File: src/rtl/bcd_pkg.sv
// Shared types and constants for the digit-serial packed-BCD adder/subtractor.
// Imported by the digit slice and the top level.
package bcd_pkg;

    typedef logic [3:0] bcd_digit_t;

    localparam bcd_digit_t BCD_MAX  = 4'd9;
    localparam bcd_digit_t BCD_CORR = 4'd6;

    typedef enum logic [1:0] {
        IDLE,
        RUN,
        DONE
    } state_t;

    // Subtraction adds the nines complement of each B digit.
    function automatic bcd_digit_t nines_comp(input bcd_digit_t x);
        return BCD_MAX - x;
    endfunction

endpackage

File: src/rtl/bcd_adder_serial_if.sv
// Operand/result handshake bundle for bcd_adder_serial.
// The out_err signal exists only when BCD_INVALID_CHECK_EN is defined.
interface bcd_adder_serial_if #(
    parameter int NUM_DIGITS = 4
);
    localparam int W = 4 * NUM_DIGITS;

    logic         in_valid;
    logic         in_ready;
    logic [W-1:0] a;
    logic [W-1:0] b;
    logic         c_in;
    logic         sub;
    logic         out_valid;
    logic         out_ready;
    logic [W-1:0] s;
    logic         c_out;
`ifdef BCD_INVALID_CHECK_EN
    logic         out_err;

    modport master (
        output in_valid, a, b, c_in, sub, out_ready,
        input  in_ready, out_valid, s, c_out, out_err
    );
    modport slave (
        input  in_valid, a, b, c_in, sub, out_ready,
        output in_ready, out_valid, s, c_out, out_err
    );
`else
    modport master (
        output in_valid, a, b, c_in, sub, out_ready,
        input  in_ready, out_valid, s, c_out
    );
    modport slave (
        input  in_valid, a, b, c_in, sub, out_ready,
        output in_ready, out_valid, s, c_out
    );
`endif

endinterface

File: src/rtl/bcd_digit_add.sv
// Combinational one-digit BCD slice: binary add of two digits and a carry,
// then +6 correction when the raw sum exceeds nine.
module bcd_digit_add
    import bcd_pkg::*;
(
    input  bcd_digit_t x,
    input  bcd_digit_t y,
    input  logic       cin,
    output bcd_digit_t d,
    output logic       cout
);

    logic [4:0] t;
    logic [4:0] t_corr;

    // NOTE: every output is assigned on every path through this block, so no latch is inferred.
    always_comb begin
        t      = {1'b0, x} + {1'b0, y} + {4'b0000, cin};
        t_corr = t + {1'b0, BCD_CORR};
        if (t > {1'b0, BCD_MAX}) begin
            d    = t_corr[3:0];
            cout = 1'b1;
        end else begin
            d    = t[3:0];
            cout = 1'b0;
        end
    end

endmodule

File: src/rtl/bcd_adder_serial.sv
// Digit-serial packed-BCD adder/subtractor, one digit per clock, LSD first.
// Define BCD_INVALID_CHECK_EN to add the out_err invalid-digit flag.
module bcd_adder_serial
    import bcd_pkg::*;
#(
    parameter int NUM_DIGITS = 4
) (
    input  logic                clk,
    input  logic                rst_n,
    bcd_adder_serial_if.slave   bus
);

    localparam int W  = 4 * NUM_DIGITS;
    localparam int CW = (NUM_DIGITS > 1) ? $clog2(NUM_DIGITS) : 1;
    localparam logic [CW-1:0] LAST = CW'(NUM_DIGITS - 1);

    state_t        state;
    logic [W-1:0]  a_sh;
    logic [W-1:0]  b_sh;
    logic          sub_q;
    logic          carry;
    logic [CW-1:0] cnt;
    logic          in_ready_q;
    logic          out_valid_q;
    logic [W-1:0]  s_q;
    logic          c_out_q;

    bcd_digit_t y_dig;
    bcd_digit_t d_dig;
    logic       d_cout;

    assign y_dig = sub_q ? nines_comp(b_sh[3:0]) : b_sh[3:0];

    bcd_digit_add u_slice (
        .x    (a_sh[3:0]),
        .y    (y_dig),
        .cin  (carry),
        .d    (d_dig),
        .cout (d_cout)
    );

    assign bus.in_ready  = in_ready_q;
    assign bus.out_valid = out_valid_q;
    assign bus.s         = s_q;
    assign bus.c_out     = c_out_q;

`ifdef BCD_INVALID_CHECK_EN
    logic err_pend;
    logic out_err_q;

    assign bus.out_err = out_err_q;

    function automatic logic has_invalid(input logic [W-1:0] v);
        logic bad;
        bad = 1'b0;
        for (int i = 0; i < NUM_DIGITS; i++) begin
            if (v[i*4 +: 4] > BCD_MAX) bad = 1'b1;
        end
        return bad;
    endfunction
`endif

    // NOTE: all state here is sequential, so every assignment is non-blocking.
    always_ff @(posedge clk or negedge rst_n) begin
        if (!rst_n) begin
            state       <= IDLE;
            a_sh        <= '0;
            b_sh        <= '0;
            sub_q       <= 1'b0;
            carry       <= 1'b0;
            cnt         <= '0;
            in_ready_q  <= 1'b1;
            out_valid_q <= 1'b0;
            s_q         <= '0;
            c_out_q     <= 1'b0;
`ifdef BCD_INVALID_CHECK_EN
            err_pend    <= 1'b0;
            out_err_q   <= 1'b0;
`endif
        end else begin
            case (state)
                IDLE: begin
                    if (bus.in_valid && in_ready_q) begin
                        a_sh       <= bus.a;
                        b_sh       <= bus.b;
                        sub_q      <= bus.sub;
                        // Subtraction is a + nines(b) + 1 - borrow, so the borrow enters inverted.
                        carry      <= bus.sub ? ~bus.c_in : bus.c_in;
                        cnt        <= '0;
                        in_ready_q <= 1'b0;
                        state      <= RUN;
`ifdef BCD_INVALID_CHECK_EN
                        err_pend   <= has_invalid(bus.a) | has_invalid(bus.b);
`endif
                    end
                end
                RUN: begin
                    a_sh  <= a_sh >> 4;
                    b_sh  <= b_sh >> 4;
                    // Result digits enter at the top; after NUM_DIGITS shifts digit 0 sits in [3:0].
                    s_q   <= (s_q >> 4) | (W'(d_dig) << (W - 4));
                    carry <= d_cout;
                    cnt   <= cnt + 1'b1;
                    if (cnt == LAST) begin
                        c_out_q     <= d_cout;
                        out_valid_q <= 1'b1;
                        state       <= DONE;
`ifdef BCD_INVALID_CHECK_EN
                        out_err_q   <= err_pend;
`endif
                    end
                end
                DONE: begin
                    if (bus.out_ready) begin
                        out_valid_q <= 1'b0;
                        in_ready_q  <= 1'b1;
                        state       <= IDLE;
`ifdef BCD_INVALID_CHECK_EN
                        out_err_q   <= 1'b0;
`endif
                    end
                end
                default: state <= IDLE;
            endcase
        end
    end

endmodule

File: src/flat_wrapper.sv
// flat-port wrapper written by rule: the top's interface ports become plain ports
module bcd_adder_serial_flat import bcd_pkg::*;
#(
    parameter int NUM_DIGITS = 4
)
  (clk, rst_n, bus_in_valid, bus_a, bus_b, bus_c_in, bus_sub, bus_out_ready, bus_in_ready, bus_out_valid, bus_s, bus_c_out);
  bcd_adder_serial_if #(.NUM_DIGITS(NUM_DIGITS)) bus_i ();
  input  logic clk;
  input  logic rst_n;
  input wire logic [$bits(bus_i.in_valid)-1:0] bus_in_valid;
  input wire logic [$bits(bus_i.a)-1:0] bus_a;
  input wire logic [$bits(bus_i.b)-1:0] bus_b;
  input wire logic [$bits(bus_i.c_in)-1:0] bus_c_in;
  input wire logic [$bits(bus_i.sub)-1:0] bus_sub;
  input wire logic [$bits(bus_i.out_ready)-1:0] bus_out_ready;
  output wire logic [$bits(bus_i.in_ready)-1:0] bus_in_ready;
  output wire logic [$bits(bus_i.out_valid)-1:0] bus_out_valid;
  output wire logic [$bits(bus_i.s)-1:0] bus_s;
  output wire logic [$bits(bus_i.c_out)-1:0] bus_c_out;
  assign bus_i.in_valid = bus_in_valid;
  assign bus_i.a = bus_a;
  assign bus_i.b = bus_b;
  assign bus_i.c_in = bus_c_in;
  assign bus_i.sub = bus_sub;
  assign bus_i.out_ready = bus_out_ready;
  assign bus_in_ready = bus_i.in_ready;
  assign bus_out_valid = bus_i.out_valid;
  assign bus_s = bus_i.s;
  assign bus_c_out = bus_i.c_out;
  bcd_adder_serial #(.NUM_DIGITS(NUM_DIGITS)) u_core (.clk(clk), .rst_n(rst_n), .bus(bus_i));
endmodule
File: config.mk
export PLATFORM = asap7
export DESIGN_NAME = bcd_adder_serial_flat
export DESIGN_NICKNAME = d
export VERILOG_FILES = /design/src/rtl/bcd_pkg.sv /design/src/rtl/bcd_adder_serial_if.sv /design/src/rtl/bcd_digit_add.sv /design/src/rtl/bcd_adder_serial.sv /design/src/flat_wrapper.sv
export SDC_FILE = /design/constraint.sdc
export NUM_CORES = 1
export LEC_CHECK = 0
export BUFFER_PORTS_ARGS = -buffer_cell BUFx2_ASAP7_75t_R
export CAP_MARGIN = 30
export CORE_MARGIN = 1
export CORE_UTILIZATION = 25
export CORNER = BC
export DETAILED_ROUTE_END_ITERATION = 6
export GPL_TIMING_DRIVEN = 0
export PLACE_DENSITY = 0.48
export SLEW_MARGIN = 15
export SYNTH_ARGS = -nofsm -noshare
export SYNTH_HDL_FRONTEND = slang
export SYNTH_SLANG_ARGS = --single-unit
File: constraint.sdc
# times in ps, capacitances in fF
create_clock -name clk -period 660 [get_ports clk]
set_input_delay 0 -clock clk [delete_from_list [all_inputs] [get_ports clk]]
set_output_delay 0 -clock clk [all_outputs]
set_load 2 [all_outputs]
==> Word level (Yosys, flattened, before mapping) <==
Cells that the tools add are included.
{ "totals": {"in_bits": 38, "latchBits": 0, "reg_bits": 57, "mem_count": 0, "ramBits": 0, "romBits": 0} }
{ "op_classes": {"eq_ne": 6, "mux": 22, "n_reduce_logical": 11, "bitwise": 2, "mul": 0, "shift": 0, "addsub": 5, "div_mod_pow": 0, "order_cmp": 1} }
{ "op_table": {"columns": ["op", "count"], "rows": [
  ["$pmux W16 S2", 2],
  ["$mux W16", 2],
  ["$or A12 B16 Y16", 1],
  ["$reduce_and A3 Y1", 3],
  ["$mux W2", 4],
  ["$mux W4", 2],
  ["$mux W1", 7],
  ["$pmux W1 S2", 3],
  ["$pmux W2 S3", 1],
  ["$reduce_and A2 Y1", 3],
  ["$reduce_bool A2 Y1", 3],
  ["$add A4 B4 Y5", 1],
  ["$add A5 B1 Y5", 1],
  ["$gt A5 B4 Y1 const B", 1],
  ["$add A4 B3 Y4 const B", 1],
  ["$eq A2 B2 Y1 const B", 2],
  ["$ne A2 B1 Y1 const B", 2],
  ["$pmux W2 S2", 1],
  ["$sub A4 B4 Y4 const A", 1],
  ["$add A2 B1 Y2 const B", 1],
  ["$eq A2 B1 Y1 const B", 1],
  ["$logic_not A2 Y1", 1],
  ["$ne A2 B2 Y1 const B", 1],
  ["$logic_and A1 B1 Y1", 1],
  ["$not A1 Y1", 1]
]} }

==> Logic depth before layout (Yosys ltp) <==
Gate-level depths: netlist of the first run.
{ "logic_depth": {"depth_word": 7, "ltp_mapped": 12} }

==> Modules after synthesis <==
A second synthesis of the first run with hierarchy kept.
{ "hier_totals": {"cells_unflattened": 329, "hier_area_um2": 45.198} }
{ "by_module_without_submodules": {"columns": ["mod", "area_per_inst_um2", "seq_area_each_um2", "cells_each", "instances"], "rows": [
  ["bcd_adder_serial", 42.617, 21.608, 306, 1],
  ["bcd_digit_add", 2.581, 0.000, 23, 1]
]} }

==> Worst setup path after synthesis of the first run <==
OpenSTA, ideal clock, no wires.
{ "synth_timing": {"path_type": "reg2reg", "start": "reg u_core.sub_q", "end": "reg u_core.s_q[15] (netlist: u_core.bus.s[15])", "setup_ps": 14.8, "arrival_ps": 298.3, "required_ps": 645.2, "path_buffers": 1, "path_stages_with_launch": 12, "path_slack_ps": 346.9, "cell_sequence": "DFFASRHQNx1 BUFx6f XOR2x2 FAx1 OR2x2 MAJx2 AO32x1 AOI21x1 FAx1 INVx1 AND3x1 AO221x2"} }
{ "synth_between": {"elab_chain_len": 6, "elab_cells_between_ends": 7, "classes_between": "add/sub: 3; order compare: 1; mux: 2; bitwise: 1"} }
{ "synth_rtl": {"columns": ["item", "line_no", "rtl"], "rows": [
  ["start: declaration", "bcd_adder_serial.sv:20", "logic sub_q;"],
  ["start signal: assignment", "bcd_adder_serial.sv:86", "sub_q <= bus.sub;"],
  ["$mux W4 (*)", "bcd_adder_serial.sv:32", "assign y_dig = sub_q ? nines_comp(b_sh[3:0]) : b_sh[3:0];"],
  ["$add A4 B4 Y5 (*)", "bcd_digit_add.sv:18", "t = {1'b0, x} + {1'b0, y} + {4'b0000, cin};"],
  ["$add A5 B1 Y5 (*)", "bcd_digit_add.sv:18", null],
  ["$add A4 B3 Y4 or $gt A5 B4 Y1 (tied branches)", "bcd_digit_add.sv:19, bcd_digit_add.sv:20", null],
  ["$mux W4 (*)", "bcd_digit_add.sv:20", "if (t > {1'b0, BCD_MAX}) begin"],
  ["$or A12 B16 Y16 (*)", "bcd_adder_serial.sv:101", "s_q <= (s_q >> 4) | (W'(d_dig) << (W - 4));"],
  ["end signal: assignment", "bcd_adder_serial.sv:101", null],
  ["end: declaration", "bcd_adder_serial.sv:25", "logic [W-1:0] s_q;"]
]} }
Mark *: on every way between the ends. The rest lies on a longest branch, timed or not.
A chain may end at the register's enable or synchronous reset.

==> Final worst setup path of the first run <==
{ "layout_timing": {"start": "reg u_core.sub_q", "end": "reg u_core.carry"} }
{ "layout_between": {"elab_chain_len": 6} }
{ "layout_rtl": {"columns": ["item", "line_no", "rtl"], "rows": [
  ["$mux W4", "bcd_adder_serial.sv:32", null],
  ["$add A4 B4 Y5", "bcd_digit_add.sv:18", null],
  ["$add A5 B1 Y5", "bcd_digit_add.sv:18", null],
  ["$gt A5 B4 Y1", "bcd_digit_add.sv:20", null],
  ["$mux W1", "bcd_digit_add.sv:20", null],
  ["$pmux W1 S2", "bcd_adder_serial.sv:81", "case (state)"],
  ["end signal: assignment", "bcd_adder_serial.sv:88", "carry <= bus.sub ? ~bus.c_in : bus.c_in;"],
  ["end signal: assignment", "bcd_adder_serial.sv:102", "carry <= d_cout;"],
  ["end: declaration", "bcd_adder_serial.sv:21", "logic carry;"]
]} }
No other way between the ends.

==> results.md, run 1 <==
Global routing:
- The first global-routing pass estimated 1.817 mm of wire.
- In the global route stage, M2 resource usage came out at 0.1315.
- The global routing's busiest layer is M2.
- The M3 track utilization from global routing is 0.1157.
- The global routing usage summed across all routing layers is 0.05861.
- The overflow left after global routing is 0.
- The fraction of M4 tracks used by global routing is 0.02463.
- Entering global routing, the biggest net connects 58 pins.
- The via count of the first global-routing pass is 3,730.

Hold path:
- The tightest min-delay check is of the input port to flop type.

Placement:
- After detailed placement, the total cell area comes to 55.87 sq um.
- The global placement routability congestion is 0.5223.
- OpenSTA, run right after detailed placement, puts the worst setup slack at 325.6 ps.
- The number of cells in the design after placement is 549.
- Summed over all nets, the half-perimeter wirelength after detailed placement is 771.8 um.
- The number of port buffers is 56.

Timing:
- The worst path needs 335.1 ps of the cycle, external delays included.
- Setup slack closes at 324.9 ps.
- The upper clock frequency limit is 2984 MHz.
- The part of the cycle the worst path needs is 0.5078.
- The final count of hold timing violations is 0.
- Setup repair after global routing left no endpoint under its margin.
- The final number of max-transition violations is 0.
- Summed over all failing endpoints, the final setup total negative slack is 0 ps.
- The worst slew margin relative to its limit is 0.3676.
- The final worst clock skew is 2.763 ps.
- The slew at the pin closest to its max-slew limit is 202.4 ps.
- The number of setup violations in the final report is 0.
- Hold timing on the final database bottoms out at a slack of 2.242 ps.

Setup path:
- The critical path contains buffers and inverters numbering 2 combined.
- On the critical path, the stage with the largest delay is an instance of FAx1_ASAP7_75t_R.
- The startpoint-to-endpoint class of the critical path is flop to flop.
- The worst setup path is captured at a flop.
- The gate family responsible for the most delay along the worst path is adder cells.
- The critical path goes through BUFx6f -> XOR2x2 -> FAx1 -> OR2x2 -> MAJx2 -> AO32x1 -> AOI21x1 -> FAx1 -> INVx1 -> AO31x2 -> AO222x2.
- The critical path's largest stage delay is 57 ps.
- Along the worst path, the maximum fanout reaches 7.
- At the worst endpoint, the arrival time is 369 ps.
- The cell occurring most often along the worst timing path is FAx1_ASAP7_75t_R.
- The kind of launch point of the worst setup path is a flop.
- Data on the critical path is required at its endpoint by 694 ps.

Floorplanning:
- The area enclosed by the die boundary is 244.2 sq um.
- The core region is 183.0 sq um.
- The horizontal die dimension is 15.63 um.
- The initial core utilization is 0.2537.
- The number of ports placed on the die boundary is 57.
- The die is 15.63 um tall.
- The number of rows created at floorplan is 50.

Drt:
- The total wirelength of the detailed-routed design is 1.104 mm.
- The number of remaining DRC errors is 0.
- Once detail routing completed, the nets flagged for antenna violations numbered 0.
- The total vias in the final route is 3,822.
- The detail-routed net length per standard cell is 1.685 um.
- The M3 routed wirelength is 540 um.
- In the final routing, the length of wire on M2 measures 453 um.
- The via density per instance is 5.835.
- The routed length on M4 is 87 um.
- For this block, the initial DRC count from the detailed router was 107.
- The first detailed-routing pass ran for 3 iterations.

Clock tree:
- TritonCTS built the clock tree.
- The post-CTS repair timing setup buffer count is 0.
- The number of gates resized after CTS is 0.
- The CTS clock-pin slew for the worst setup and hold paths is 15 ps.
- The clock net in this run drives a total of 57 sinks.
- In this run the clock root is driven by a BUFx4_ASAP7_75t_R.
- The clock tree synthesis step divided the H-tree into 3 levels.
- The insertion delay of the later-clocked pin in the worst-skew pair is 46 ps.
- Clock tree synthesis inserted a total of 9 buffers.
- The buffer levels on the longest clock path is 2.

Finish:
- The number of nets in the finished design is 592.
- Summing all flip-flop and latch instances after layout gives 21.61 sq um.
- The total area of multi-input combinational cells is 19.92 sq um.
- The finished layout holds 655 standard cells, fillers aside.
- Once layout is complete, the utilization of the core stands at 0.3533.
- The post-layout instance area is 64.65 sq um.
- The number of antenna diodes in the final layout is 0.
- The number of fill cells is 922.
- The fraction of final layout cells sized beyond drive strength 1 is 0.4577.
- Relative to the synthesized area, the layout overhead comes to 39.26%.

Logic synthesis:
- The most common cell in the synthesized netlist is INVx1_ASAP7_75t_R.
- Of all cell types, the one taking the most synthesized area is DFFASRHQNx1_ASAP7_75t_R.
- For this run, the number of Yosys warnings is 1.
- The post-synthesis sequential area ratio is 0.4655.
- Sorting the synthesized cells by area gives the leading types as DFFASRHQNx1_ASAP7_75t_R 47%, AO21x1_ASAP7_75t_R 11%, OA21x2_ASAP7_75t_R 8.8%.
- In this run the cell area of the synthesized design comes to 46.42 sq um.
- In the synthesized netlist, the cells that appear most often are 60 x INVx1_ASAP7_75t_R, 57 x AO21x1_ASAP7_75t_R, 57 x DFFASRHQNx1_ASAP7_75t_R.
- In the synthesized netlist the async set-or-reset flop fraction comes to 1.000.
- In this run the mean area of a mapped cell was 0.1378 sq um.
- Synthesis handed over a netlist of 337 instances.
- The most used flip-flop cell after synthesis is DFFASRHQNx1_ASAP7_75t_R.
- The count of distinct cell types in the synthesized netlist is 40.
- Of the post-synthesis cell area, the dominant cell type holds 0.4655.
- The flop and latch count out of synthesis is 57.

Pwr:
- The worst-case vdd ir drop is 2.668 mV.
- The sum of internal, switching and leakage power is 0.9477 mW.
- The leakage power is 31.94 nW.
- The power density over cell area is 14,660 nW/um^2.

Outcome:
- The run finished with clean final reports.

Job:
- The tool flagged a number of max-cap violations equal to 0.
[state kept, by name, summed over array words and instances (netlist names)]
name and flops:
u_core.a_sh 16, u_core.b_sh 16, u_core.bus.s 16, u_core.cnt 2, u_core.state 2, u_core.bus.c_out 1
u_core.bus.in_ready 1, u_core.bus.out_valid 1, u_core.carry 1, u_core.sub_q 1
[power by group]
part	internal, mW	leakage (nW)	switching [mW]	total (mW)
clock	0.0830	1.83	0.0477	0.131
combinational	0.285	23.4	0.281	0.566
sequential	0.222	6.68	0.0284	0.251
[kinds of logic (layout without fill, tap and decap cells)]
family | after synthesis | in the layout | share of synthesized area
buffers and inverters | 86 | 248 | 0.1046
and+or+nand+nor | 65 | 65 | 0.1313
xor gates and xnor gates | 5 | 5 | 0.01759
AOI/OAI and AO/OA | 119 | 119 | 0.2641
adders and majority gates | 4 | 4 | 0.01602
DFF | 57 | 57 | 0.4655
other | 1 | 57 | 0.0009422
[cell type report]
type,instances,share of cell area
flip-flops and latches,57,0.3342
multi-input cells,193,0.3081
repair buffers,147,0.1658
well taps,100,0.04511
inverters,61,0.04172
tie cells,57,0.03857
plain buffers,25,0.03338
clock buffers,15,0.03315
[worst reg2reg max path, stage by stage (launching register included)]
cell	delay (ps)
DFFASRHQNx1_ASAP7_75t_R	43
BUFx6f_ASAP7_75t_R	18
XOR2x2_ASAP7_75t_R	28
FAx1_ASAP7_75t_R	28
OR2x2_ASAP7_75t_R	27
MAJx2_ASAP7_75t_R	19
AO32x1_ASAP7_75t_R	23
AOI21x1_ASAP7_75t_R	14
FAx1_ASAP7_75t_R	57
INVx1_ASAP7_75t_R	25
AO31x2_ASAP7_75t_R	22
AO222x2_ASAP7_75t_R	20
[final timing paths]
| kind | start | to | slack, ps | cells past startpoint |
|---|---|---|---|---|
| max | u_core.sub_q$_DFFE_PN0P_ | u_core.carry$_DFFE_PN0P_ | 325 | 11 |
| min | bus_sub | u_core.carry$_DFFE_PN0P_ | 2 | 4 |
| max reg2reg | u_core.sub_q$_DFFE_PN0P_ | u_core.carry$_DFFE_PN0P_ | 325 | 11 |
| min reg2reg | u_core.bus.out_valid$_DFFE_PN0P_ | u_core.bus.out_valid$_DFFE_PN0P_ | 42 | 1 |
| max in group asynchronous | rst_n | u_core.bus.in_ready$_DFFE_PN1P_ | 591 | 2 |
| min in group asynchronous | rst_n | u_core.bus.s[0]$_DFFE_PN0P_ | 3 | 2 |
[cell usage in the layout, fill, tap and decap left out, types with 2 or more instances in the layout]
master / count
AND3x1_ASAP7_75t_R: 30
AND4x1_ASAP7_75t_R: 3
AO21x1_ASAP7_75t_R: 57
AO221x1_ASAP7_75t_R: 2
AO22x1_ASAP7_75t_R: 2
AO22x2_ASAP7_75t_R: 6
AOI21x1_ASAP7_75t_R: 3
BUFx12_ASAP7_75t_R: 3
BUFx2_ASAP7_75t_R: 161
BUFx3_ASAP7_75t_R: 7
BUFx4_ASAP7_75t_R: 9
BUFx4f_ASAP7_75t_R: 2
BUFx6f_ASAP7_75t_R: 2
BUFx8_ASAP7_75t_R: 3
DFFASRHQNx1_ASAP7_75t_R: 57
FAx1_ASAP7_75t_R: 3
INVx1_ASAP7_75t_R: 60
NAND2x1_ASAP7_75t_R: 5
NAND2x2_ASAP7_75t_R: 2
OA21x2_ASAP7_75t_R: 40
OAI21x1_ASAP7_75t_R: 2
OR2x2_ASAP7_75t_R: 3
OR3x1_ASAP7_75t_R: 14
OR3x2_ASAP7_75t_R: 2
TIEHIx1_ASAP7_75t_R: 57
XNOR2x2_ASAP7_75t_R: 2
XOR2x2_ASAP7_75t_R: 2
[timing repair]
| item | in CTS | in global routing |
|---|---|---|
| endpoints found under the hold margin | 63 | 0 |
| setup endpoints to repair | 0 | 0 |
| hold buffers | 91 | 0 |
[routing by layer]
layer  vias up  share of wire
M1        1491              -
M2        2141           0.41
M3         165           0.49
M4          25          0.079
M5           0          0.021
M6           0              0
M7           -              0
No activity file was read; power rests on OpenSTA's default activity.
==> run 2, diff against run 1 <==
--- a/config.mk
+++ b/config.mk
@@ -12,7 +12,7 @@
 export CORNER = BC
 export DETAILED_ROUTE_END_ITERATION = 6
 export GPL_TIMING_DRIVEN = 0
-export PLACE_DENSITY = 0.48
+export PLACE_DENSITY = 0.49
 export SLEW_MARGIN = 15
 export SYNTH_ARGS = -nofsm -noshare
 export SYNTH_HDL_FRONTEND = slang
==> constraint.sdc (replaced) <==
# times in ps, capacitances in fF
create_clock -name clk -period 300 [get_ports clk]
set_input_delay 0 -clock clk [delete_from_list [all_inputs] [get_ports clk]]
set_output_delay 0 -clock clk [all_outputs]
set_load 2 [all_outputs]
==> results.md, run 2 (synthesis results as in run 1) <==
Drt:
- The number of detailed-route iterations in the first pass is 2.
- The total vias in the final route is 3,788.
- The number of remaining DRC errors is 0.
- The total wirelength of the detailed-routed design is 1.102 mm.
- The number of DRC violations after detailed-routing iteration 0 is 98.
- After detailed routing, the average wire length per cell comes to 1.657 um.
- The remaining antenna violation count after routing is 0.
- The via density per instance is 5.696.

Floorplanning:
- The core area is 183.0 sq um.
- The number of rows created at floorplan is 50.
- The area enclosed by the die boundary is 244.2 sq um.
- 57 I/O pins were placed.
- The height of the die is 15.63 um.
- The initial core utilization is 0.2537.
- The horizontal die dimension is 15.63 um.

Setup path:
- The kind of launch point of the worst setup path is a flop.
- In this run the critical register-to-register path is captured at u_core.bus.s[13]$_DFFE_PN0P_.
- The startpoint identified for the worst register-to-register timing path is u_core.sub_q$_DFFE_PN0P_.
- The data required time of the worst path is 333 ps.
- The worst register-to-register path has a setup slack of 6 ps.
- The startpoint-to-endpoint class of the critical path is flop to flop.
- The worst setup path is captured at a flop.
- The top fanout value on the critical path is 6.
- Counting cells, the worst reg-to-reg path comes to 12.
- At the worst endpoint, the arrival time is 327 ps.

Timing:
- The slew at the pin closest to its max-slew limit is 203.1 ps.
- The final worst clock skew is 3.295 ps.
- Measured against its own limit, the worst slew margin works out to 0.3653.
- The worst path needs 293.6 ps of the cycle, external delays included.
- Timing would allow up to 3406 MHz.
- The final number of max-transition violations came to 0.
- Setup repair after global routing could not meet its margin everywhere.
- The final count of hold timing violations is 0.
- Dividing the final minimum period by the clock period gives 0.9788.
- Setup violations remaining at the end of the flow were counted as 0.
- Setup slack closes at 6.358 ps.

Finish:
- The fraction of final layout cells sized beyond drive strength 1 is 0.4690.
- The total area of multi-input combinational cells is 19.92 sq um.
- The number of standard cells in the layout, taps in and fillers out is 665.
- The final antenna diode count is 0.
- The most common cell after layout, fill and taps aside is BUFx2_ASAP7_75t_R.
- With fillers left out, the area of the finished cells amounts to 65.17 sq um.
- The area growth from synthesis to layout is 40.39%.
- The final standard cell utilization of the core is 0.3562.
- Fill cells in the final layout number 929.
- After the last flow step, the layout net total stands at 601.
- In the final layout, flip-flops and latches occupy 21.61 sq um.
- The library cells used most frequently in the layout, excluding fill and tap cells, are 165 x BUFx2_ASAP7_75t_R, 59 x INVx1_ASAP7_75t_R, 57 x AO21x1_ASAP7_75t_R, 57 x DFFASRHQNx1_ASAP7_75t_R, 57 x TIEHIx1_ASAP7_75t_R.

Global routing:
- The overflow left after global routing is 0.
- In the global route stage, overall resource usage came out at 0.05761.
- The first global-routing pass estimated 1.773 mm of wire.
- The via count of the first global-routing pass is 3,771.
- Entering global routing, the biggest net connects 58 pins.

Clock tree:
- Clock-pin slew was measured on the worst setup and hold paths at 14 ps.
- The CTS tree is built.
- The clock passes through at most 2 buffers.
- The insertion delay of the later-clocked pin in the worst-skew pair is 47 ps.
- Clock tree synthesis selected as its root buffer the cell BUFx4_ASAP7_75t_R.
- The number of clock buffers added by TritonCTS is 9.
- The clock tree synthesis step divided the H-tree into 3 levels.
- The clock net in this run drives a total of 57 sinks.

Hold path:
- The class of the most critical hold timing path is input port to async pin.

Placement:
- The cell area after placement is 55.87 sq um.
- OpenSTA, run right after detailed placement, puts the worst setup slack at -29.02 ps.
- The placed wire-length estimate is 771.3 um.
- The global placement routability congestion is 0.5144.
- Buffers placed on the I/O ports in this run total 56.
- Including well taps, the total number of placed cells is 549.

Pwr:
- The sum of internal, switching and leakage power is 2.117 mW.
- Of the total power, the share spent switching nets is 0.3799.
- Across the VDD grid, the largest voltage drop is 5.887 mV.
- Of the total power, registers draw 0.260.
- In this run the power spent charging and discharging nets is 0.8043 mW.
- The combinational cell fraction of total power is 0.619.
- Of the total power, the clock network draws 0.121.
- In this run the power density over the cells is 32,480 nW/um^2.
- The cell-internal power is 1.313 mW.
- The leakage power is 32.23 nW.

Job:
- The number of max-cap violations is 0.

Outcome:
- The run finished with clean final reports.
[run 2: how the worst max path moves through the flow]
stage	start	endpoint	slack, ps	cells past startpoint
after CTS	u_core.sub_q$_DFFE_PN0P_	u_core.bus.s[13]$_DFFE_PN0P_	3	12
after detailed placement	u_core.sub_q$_DFFE_PN0P_	u_core.bus.s[15]$_DFFE_PN0P_	-29	11
after floorplan	u_core.sub_q$_DFFE_PN0P_	u_core.bus.s[15]$_DFFE_PN0P_	-10	11
after global routing	u_core.sub_q$_DFFE_PN0P_	u_core.bus.s[13]$_DFFE_PN0P_	-5	12
final	u_core.sub_q$_DFFE_PN0P_	u_core.bus.s[13]$_DFFE_PN0P_	6	12
after global placement	u_core.sub_q$_DFFE_PN0P_	u_core.bus.s[15]$_DFFE_PN0P_	-27	11
[run 2: area by class of cell]
type                            instances  share of cell area
Buffer                                 25             0.03311
Clock buffer                           15             0.02796
Clock inverter                          1            0.001119
Inverter                               61             0.04161
Multi-Input combinational cell        193              0.3056
Sequential cell                        57              0.3315
Tap cell                              100             0.04474
Tie cell                               57             0.03826
Timing Repair Buffer                  156              0.1761
[run 2: through the flow]
step / TNS, ps / hold WS [ps]
global placement: -113.8 / 13.48
CTS: 0 / 0.4039
finish: 0 / 1.760
detailed placement: -121.7 / 13.54
floorplan: -26.48 / -25.79
global route: -9.288 / 1.849
[run 2: per-layer routing]
metal	vias to the layer above	GRT usage	share of wire	wire, um
M7	-	0	0	0
M6	0	0	0	0
M5	0	0.01707	0.025	27
M4	29	0.02496	0.080	88
M3	160	0.1149	0.48	532
M2	2089	0.1248	0.41	453
M1	1510	-	-	-
[run 2: power by group through the flow]
stage	logic [mW]	clock network (mW)	registers (mW)
floorplan	1.03	0	0.552
global placement	1.21	0	0.559
detailed placement	1.21	0	0.559
CTS	1.29	0.259	0.552
global route	1.38	0.269	0.557
finish	1.31	0.256	0.550
[run 2: what timing repair did]
item / 4_1_cts / 5_1_grt
setup endpoints to repair: 5 / 5
pin swaps: 2 / 4
setup buffers: 3 / 4
hold buffers: 91 / 2
gates resized for setup: 0 / 1
hold endpoints to repair: 73 / 2
[run 2: critical path, stage by stage (launching register included)]
cell                     delay (ps)
DFFASRHQNx1_ASAP7_75t_R          43
BUFx6f_ASAP7_75t_R               17
XOR2x2_ASAP7_75t_R               26
FAx1_ASAP7_75t_R                 16
OR2x2_ASAP7_75t_R                21
MAJx2_ASAP7_75t_R                19
AO32x1_ASAP7_75t_R               23
AOI21x1_ASAP7_75t_R              13
FAx1_ASAP7_75t_R                 31
BUFx3_ASAP7_75t_R                19
AND4x1_ASAP7_75t_R               22
AO221x1_ASAP7_75t_R              18
AO21x1_ASAP7_75t_R               12
